`src/rtl/frobenius_norm_sequencer.sv`:
```
// frobenius_norm_sequencer: sqrt(sum of squares) of a matrix of doubles using one shared
// multiplier, one shared adder and one square-root unit, with interleaved partial sums.
module frobenius_norm_sequencer #(
    parameter int SIZE_A   = 8,
    parameter int SIZE_B   = 8,
    parameter int LAT_MUL  = 5,
    parameter int LAT_ADD  = 7,
    parameter int LAT_SQRT = 30,
    localparam int N  = SIZE_A * SIZE_B,
    localparam int AW = (N > 1) ? $clog2(N) : 1
) (
    input  logic          clk,
    input  logic          reset,
    input  logic          start,
    output logic          mem_rd_en,
    output logic [AW-1:0] mem_addr,
    input  logic [63:0]   mem_rdata,
    output logic [63:0]   mul_dataa,
    output logic [63:0]   mul_datab,
    input  logic [63:0]   mul_result,
    output logic [63:0]   add_dataa,
    output logic [63:0]   add_datab,
    input  logic [63:0]   add_result,
    output logic [63:0]   sqrt_data,
    input  logic [63:0]   sqrt_result,
    output logic          busy,
    output logic [63:0]   val,
    output logic          valid
);
    localparam int CW = $clog2(N + 1);
    localparam int IW = (LAT_ADD > 1) ? $clog2(LAT_ADD) : 1;
    localparam logic [AW-1:0] ADDR_LAST = AW'(N - 1);
    localparam logic [CW-1:0] PROD_LAST = CW'(N - 1);
    localparam logic [CW-1:0] LAT_ADD_C = CW'(LAT_ADD);
    localparam logic [IW-1:0] IDX_LAST  = IW'(LAT_ADD - 1);

    generate
        if (LAT_ADD < 1 || N < LAT_ADD) begin : g_bad_params
            $error("frobenius_norm_sequencer: need 1 <= LAT_ADD <= SIZE_A*SIZE_B");
        end
    endgenerate

    typedef enum logic [2:0] {IDLE, STREAM, DRAIN, REDUCE, SQRT_WAIT} state_t;

    state_t                      state_q, state_d;
    logic [AW-1:0]               addr_q, addr_d;
    logic                        rd_q;
    logic [CW-1:0]               prod_q, prod_d;
    logic [IW-1:0]               idx_q, idx_d;
    logic [IW-1:0]               red_q, red_d, red_nxt;
    logic                        pend_q, pend_d;
    logic                        busy_q, busy_d;
    logic                        valid_q, valid_d;
    logic [63:0]                 val_q, val_d;
    logic [63:0]                 psum_q [LAT_ADD];
    logic [63:0]                 psum_d [LAT_ADD];
    logic [63:0]                 op_a;
    // Tag pipelines mirror each unit's latency; the MSB marks a result arriving this cycle.
    logic [LAT_MUL-1:0]          mul_v_q, mul_v_d;
    logic [LAT_ADD-1:0]          add_v_q, add_v_d, add_fin_q, add_fin_d;
    logic [LAT_ADD-1:0][IW-1:0]  add_idx_q, add_idx_d;
    logic [LAT_SQRT-1:0]         sqrt_v_q, sqrt_v_d;
    logic                        add_in, add_fin_in, sqrt_in;
    logic [IW-1:0]               add_idx_in;

    assign red_nxt   = red_q + 1'b1;
    assign mul_v_d   = LAT_MUL'({mul_v_q, rd_q});
    assign add_v_d   = LAT_ADD'({add_v_q, add_in});
    assign add_fin_d = LAT_ADD'({add_fin_q, add_fin_in});
    assign add_idx_d = (LAT_ADD * IW)'({add_idx_q, add_idx_in});
    assign sqrt_v_d  = LAT_SQRT'({sqrt_v_q, sqrt_in});
    assign mem_rd_en = (state_q == STREAM);
    assign mem_addr  = addr_q;
    assign mul_dataa = rd_q ? mem_rdata : '0;
    assign mul_datab = rd_q ? mem_rdata : '0;
    assign busy      = busy_q;
    assign valid     = valid_q;
    assign val       = val_q;

    always_comb begin
        state_d    = state_q;
        addr_d     = addr_q;
        prod_d     = prod_q;
        idx_d      = idx_q;
        red_d      = red_q;
        pend_d     = pend_q;
        busy_d     = busy_q;
        valid_d    = 1'b0;
        val_d      = val_q;
        psum_d     = psum_q;
        op_a       = pend_q ? add_result : psum_q[0];
        add_in     = 1'b0;
        add_fin_in = 1'b0;
        add_idx_in = '0;
        add_dataa  = '0;
        add_datab  = '0;
        sqrt_in    = 1'b0;
        sqrt_data  = '0;
        if (mul_v_q[LAT_MUL-1]) begin
            add_in     = 1'b1;
            add_dataa  = (prod_q < LAT_ADD_C) ? '0 : add_result;
            add_datab  = mul_result;
            add_fin_in = (prod_q == PROD_LAST);
            add_idx_in = idx_q;
            prod_d     = prod_q + 1'b1;
            idx_d      = (idx_q == IDX_LAST) ? '0 : idx_q + 1'b1;
        end
        // The last write to each slot is the finished partial sum for that lane.
        if (add_v_q[LAT_ADD-1] && (state_q == STREAM || state_q == DRAIN))
            psum_d[add_idx_q[LAT_ADD-1]] = add_result;
        case (state_q)
            IDLE: if (start && !valid_q) begin
                state_d = STREAM;
                busy_d  = 1'b1;
                prod_d  = '0;
                idx_d   = '0;
                red_d   = '0;
                pend_d  = 1'b0;
            end
            STREAM: begin
                addr_d = addr_q + 1'b1;
                if (addr_q == ADDR_LAST) begin
                    addr_d  = '0;
                    state_d = DRAIN;
                end
            end
            DRAIN: if (add_v_q[LAT_ADD-1] && add_fin_q[LAT_ADD-1]) state_d = REDUCE;
            REDUCE: if (!pend_q || add_v_q[LAT_ADD-1]) begin
                if (red_q == IDX_LAST) begin
                    sqrt_in   = 1'b1;
                    sqrt_data = op_a;
                    state_d   = SQRT_WAIT;
                end else begin
                    add_in    = 1'b1;
                    add_dataa = op_a;
                    add_datab = psum_q[red_nxt];
                    red_d     = red_nxt;
                    pend_d    = 1'b1;
                end
            end
            SQRT_WAIT: if (sqrt_v_q[LAT_SQRT-1]) begin
                val_d   = sqrt_result;
                valid_d = 1'b1;
                busy_d  = 1'b0;
                state_d = IDLE;
            end
            default: state_d = IDLE;
        endcase
    end

    always_ff @(posedge clk) begin
        if (reset) begin
            state_q   <= IDLE;
            addr_q    <= '0;
            rd_q      <= 1'b0;
            prod_q    <= '0;
            idx_q     <= '0;
            red_q     <= '0;
            pend_q    <= 1'b0;
            busy_q    <= 1'b0;
            valid_q   <= 1'b0;
            val_q     <= '0;
            psum_q    <= '{default: '0};
            mul_v_q   <= '0;
            add_v_q   <= '0;
            add_fin_q <= '0;
            add_idx_q <= '0;
            sqrt_v_q  <= '0;
        end else begin
            state_q   <= state_d;
            addr_q    <= addr_d;
            rd_q      <= mem_rd_en;
            prod_q    <= prod_d;
            idx_q     <= idx_d;
            red_q     <= red_d;
            pend_q    <= pend_d;
            busy_q    <= busy_d;
            valid_q   <= valid_d;
            val_q     <= val_d;
            psum_q    <= psum_d;
            mul_v_q   <= mul_v_d;
            add_v_q   <= add_v_d;
            add_fin_q <= add_fin_d;
            add_idx_q <= add_idx_d;
            sqrt_v_q  <= sqrt_v_d;
        end
    end
endmodule

```
`config.mk`:
```
export PLATFORM = asap7
export DESIGN_NAME = frobenius_norm_sequencer
export DESIGN_NICKNAME = d
export VERILOG_FILES = /design/src/rtl/frobenius_norm_sequencer.sv
export SDC_FILE = /design/constraint.sdc
export NUM_CORES = 2
export LEC_CHECK = 0
export ABC_AREA = 1
export BUFFER_PORTS_ARGS = -buffer_cell BUFx2_ASAP7_75t_R
export CAP_MARGIN = 40
export CORE_UTILIZATION = 28
export CORNER = BC
export CTS_CLUSTER_DIAMETER = 8
export DETAILED_ROUTE_END_ITERATION = 12
export PLACE_DENSITY_LB_ADDON = 0.1
export SYNTH_ARGS = -nofsm -noshare
export SYNTH_HDL_FRONTEND = slang
export SYNTH_SLANG_ARGS = --single-unit
```
`constraint.sdc`:
```
# times in ps, capacitances in fF
create_clock -name clk -period 420 [get_ports clk]
set_input_delay 42 -clock clk [delete_from_list [all_inputs] [get_ports clk]]
set_output_delay 42 -clock clk [all_outputs]
set_load 2 [all_outputs]
```
# Word level (Yosys, flattened, before mapping)
# Index checks and enable logic that the tools add are counted.
dict set report totals {
  input_bits 259
  reg_bits 608
  wordCells 129
  out_inout_bits 393
}
dict set report op_classes {
  add_sub_neg 4
  n_mux 52
  n_reduce_logical 18
  n_bitwise 6
  magnitude_cmp 4
  n_eq_ne 15
}
# operator n
set ops {}
lappend ops {{2-to-1 mux 64 bit} 17}
lappend ops {{bitwise mux 448 bit} 1}
lappend ops {{binary-select mux 64 bit (select 3 bit)} 1}
lappend ops {{demux 64 bit (select 3 bit)} 1}
lappend ops {{2-to-1 mux 3 bit} 13}
lappend ops {{2-to-1 mux 7 bit} 3}
lappend ops {{one-hot mux 3 bit (5 select lines)} 1}
lappend ops {{2-to-1 mux 1 bit} 11}
lappend ops {{!= test 2 bit, second input constant} 5}
lappend ops {{equality test 3 bit, second input constant} 3}
lappend ops {{greater-or-equal comparator 4 bit, second input constant} 2}
lappend ops {{inverter 3 -> 4 bit} 2}
lappend ops {{adder 7 x 1 -> 7 bit, second input constant} 1}
lappend ops {{equality test 7 x 6 -> 1 bit, second input constant} 1}
lappend ops {{< comparator 7 x 3 -> 1 bit, second input constant} 1}
lappend ops {{adder 3 x 1 -> 3 bit, second input constant} 2}
lappend ops {{adder 6 x 1 -> 6 bit, second input constant} 1}
lappend ops {{equality test 3 x 2 -> 1 bit, second input constant} 2}
lappend ops {{equality test 6 bit, second input constant} 1}
lappend ops {{2-to-1 mux 6 bit} 1}
lappend ops {{one-hot mux 3 bit (2 select lines)} 1}
lappend ops {{AND reduction 6 bit} 1}
lappend ops {{logical AND 1 bit} 4}
lappend ops {{< comparator 4 x 1 -> 1 bit, second input constant} 1}
lappend ops {{other kinds (13)} 22}

# Logic depth before layout (Yosys ltp)
dict set report logic_depth {
  word_depth 8
  mapped_depth 10
  depth_no_buf 8
}

# Worst setup path after synthesis
# OpenSTA, ideal clock, no wires.
dict set report synth_timing {
  path_type {register to output}
  from {reg red_q[0]}
  to {out add_datab[19]}
  slack_ps 169.6
  required_time_ps 378.0
  stages_incl_launch_ff 9
  arrival_ps 208.4
  path_buffers 2
  path_cell_list {DFFHQNx1 BUFx3 NAND2x1 INVx1 BUFx2 AOI22x1 AND3x1 NOR2x1 AO21x1}
}
dict set report synth_via {
  elab_chain_cells 8
  elab_cells_between_ends 9
  cone_classes {add/sub: 1; eq/ne: 1; mux: 6; bitwise: 1}
}
# item line
set synth_rtl {}
lappend synth_rtl {{start: declaration} 50} ;# logic [IW-1:0] red_q, red_d, red_nxt;
lappend synth_rtl {{start signal: assignment} 175} ;# red_q <= red_d;
lappend synth_rtl {{adder 3 x 1 -> 3 bit} 66} ;# assign red_nxt = red_q + 1'b1;
lappend synth_rtl {{inverter 3 -> 4 bit (implied by the code)} 136} ;# add_datab = psum_q[red_nxt];
lappend synth_rtl {{binary-select mux 64 bit (select 3 bit)} 136}
lappend synth_rtl {{2-to-1 mux 64 bit (implied by the code) (2 in series)} 136}
lappend synth_rtl {{2-to-1 mux 64 bit *} 129} ;# if (red_q == IDX_LAST) begin
lappend synth_rtl {{2-to-1 mux 64 bit *} 128} ;# REDUCE: if (!pend_q || add_v_q[LAT_ADD-1]) begin
lappend synth_rtl {{2-to-1 mux 64 bit *} 111} ;# case (state_q)
lappend synth_rtl {{end: declaration} 22} ;# output logic [63:0] add_datab,
# Every way passes the cells marked *; elsewhere a longest branch is shown, timed or not. The select of a mux whose other input is x is not followed.

# Final worst setup path
dict set report layout_timing {
  from {reg red_q[0]}
  to {out add_dataa[9]}
}
dict set report layout_via {
  elab_chain_cells 4
}
# item line
set layout_rtl {}
lappend layout_rtl {{equality test 3 bit} 129}
lappend layout_rtl {{2-to-1 mux 64 bit} 129}
lappend layout_rtl {{2-to-1 mux 64 bit} 128}
lappend layout_rtl {{2-to-1 mux 64 bit} 111}
lappend layout_rtl {{end: declaration} 21} ;# output logic [63:0] add_dataa,
# No other way between the ends.

==> impl_metrics.yaml <==
floorplan:
  core_area_um2: 1801
  start_util_pct: 28.16
  ios: 652
  placementRows: 157
  die_x_um: 44.56
  fp.dieH_um: 44.56
  die-area_um2: 1986
layout:
  n_fill_cell: 8782
  fin_nets: 5234
  syn2layout_area_growth_pct: 19.60
  multi_input_area_um2: 272.3
  diodes: 0
  fin_cells: 5425
  fin_area_um2: 606.7
  postLayoutCoreUtil_pct: 33.68
  regArea_um2: 177.4
  drive_gt1_share_pct: 40.40
setup_path:
  required_ps: 378
  path_class: "register to primary output"
  startpoint_type: "register"
  r2r_slack_ps: 68
  critPathCaptureType: "primary output"
  worstPathArrival_ps: 354
  crit_fanout: 36
drt:
  routed_wl_um: 15370
  routed_via_density: 6.887
  drc: 0
  num_vias: 37360
  drt_pass1_iterations: 4
  post_drt_wl_per_cell_um: 2.833
  ant_nets: 0
  drt_iter0_drc: 447
cts:
  cts_tree: "built"
  cts_buffers: 71
  cts.path.max_buffers: 3
  htreeDepth: 3
  cts_sinks: 608
  cts.reportedPaths.clkPinSlew_ps: 10
  cts-root-buf: "BUFx8"
  clkLatencyLatePin_ps: 81
synth:
  ys_seq_elements: 608
  synth.net_count: 4457
  netlist_instances: 4198
  yosys.area.top_type: "DFFHQNx1"
  synthTopCellsByArea: "DFFHQNx1, OAI21x1, NOR2x1"
  syn_area_um2: 507.3
  synth-seq-area-share_pct: 34.95
  ys_warn_count: 1
  avgSynthCellArea_um2: 0.1208
  synth_top_area_share_pct: 34.95
  yosysUniqueCellTypes: 33
timing:
  rsz0062_at_grt: "no"
  setup_viol: 0
  maxSlewHeadroom_pct: 2.489
  min_period_ps: 396.0
  fin_ws_ps: 23.96
  skew_ps: 8.587
  worstMarginPinSlew_ps: 312.0
  fmax_ghz: 2.525
  slew_violations: 0
  period_share_pct: 94.30
  finalHoldViolCount: 0
  fin_tns_setup_ps: 0
placement:
  dp.cells: 4925
  detailedPlace.worstSlack_ps: 28.20
  dp_hpwl_um: 10540
  gp_congestion: 0.5511
  io_buffers: 651
  dpl_cell_area_um2: 543.5
global_routing:
  track_usage_pct: 9.024
  grt_max_degree: 105
  grt_pass1_vias: 34470
  grt-ovfl-total: 0
  grt_pass1_wl_um: 21930
run:
  cap_viol_max_count: 0
pwr:
  power.density_nw_per_um2: 10280
  p_leak_nw: 401.6
  ir_drop_v: 0.005028
outcome:
  outcome: "complete, no violations"
min_path:
  hp-class: "input port to register"
-- synth_stat cells (all sizes together) --
library cell,number
AOI21,35
AOI211,1
OA21,34
AND3,44
AND2,460
OR5,1
AOI22,36
NOR2,827
AND4,31
OAI22,2
OAI21,632
DFFHQN,608
NOR3,5
OR2,51
AO221,45
OR3,4
NAND3,13
XOR2,1
NAND2,199
OR4,72
OA22,29
INV,469
BUF,441
AO22,1
AO21,87
OA211,70
-- cell usage in the layout, fill, tap and decap left out, drive strengths merged, types with 70 or more instances in the layout --
cell type / count
AO21: 87
AND2: 460
NAND2: 199
NOR2: 827
OR4: 72
OAI21: 632
INV: 490
BUF: 1235
OA211: 70
DFFHQN: 608
-- worst paths after layout --
check | from | end | cells after the start
worst max-delay path | red_q[0] | add_dataa[9] | 8
worst min-delay path | add_result[32] | psum_q[416] | 4
worst max register to register | state_q[0] | psum_q[148] | 8
worst min register to register | sqrt_v_q[22] | sqrt_v_q[23] | 1
-- timing repair --
item                                   CTS  global route
endpoints found under the hold margin  529             0
hold buffers                           328             0
setup buffers                           12            28
cloned                                   0             2
pin swaps                                5             5
setup endpoints to repair              167            76
gates resized for setup                 11            19
-- final cells by class --
cell class,instances,share of cell area [%]
clock buffer,90,4.278
clock inverter,40,1.471
inverter,469,3.420
multi-input combinational,2680,44.88
sequential,608,29.24
tap,393,1.889
timing repair buffer,1145,14.82
-- metal layers --
metal / vias to the layer above / GRT usage, % / wire [um]
M5: 0 / 1.791 / 440
M6: 0 / 0 / 0
M1: 14760 / - / -
M2: 20730 / 22.16 / 6859
M3: 1520 / 17.32 / 6967
M4: 352 / 2.833 / 1103
M7: - / 0 / 0
-- state kept, by name (all words and copies together), names as in the netlist, 3 cells and up --
signal / flops
add_fin_q: 7
add_idx_d: 18
add_idx_q: 3
add_v_q: 7
idx_q: 3
mem_addr: 6
mul_v_q: 5
prod_q: 7
psum_q: 448
red_q: 3
sqrt_v_q: 30
state_q: 3
val: 64
-- through the flow --
stage          hold slack [ps]  power (W)
2_1_floorplan            32.84   0.002958
3_3_place_gp             32.90   0.003180
3_5_place_dp             33.06   0.003184
4_1_cts               0.005267   0.006283
5_1_grt                  4.410   0.006418
6_report                 10.93   0.006239
-- power breakdown --
group	internal, W	switching [W]
Combinational	0.000342	0.000617
Sequential	0.00221	0.0000154
Clock	0.00184	0.00122
Total	0.00439	0.00185
-- worst max-delay path, cell delays in order, from the launching register on --
cell      delay [ps]
DFFHQNx2          48
BUFx12f           18
BUFx3             14
INVx3             16
NOR3x2            24
BUFx3             28
OR4x1             44
OAI21x1            7
BUFx3             19
-- cell families (layout without fill, tap and decap cells) --
family | count (synthesis) | count (layout) | synth area share (%)
compound gates | 972 | 972 | 22.41
xor+xnor | 1 | 1 | 0.03162
buf+inv | 910 | 1744 | 11.72
flops | 608 | 608 | 34.95
simple gates | 1707 | 1707 | 30.88
No activity file was read; power rests on OpenSTA's default activity.
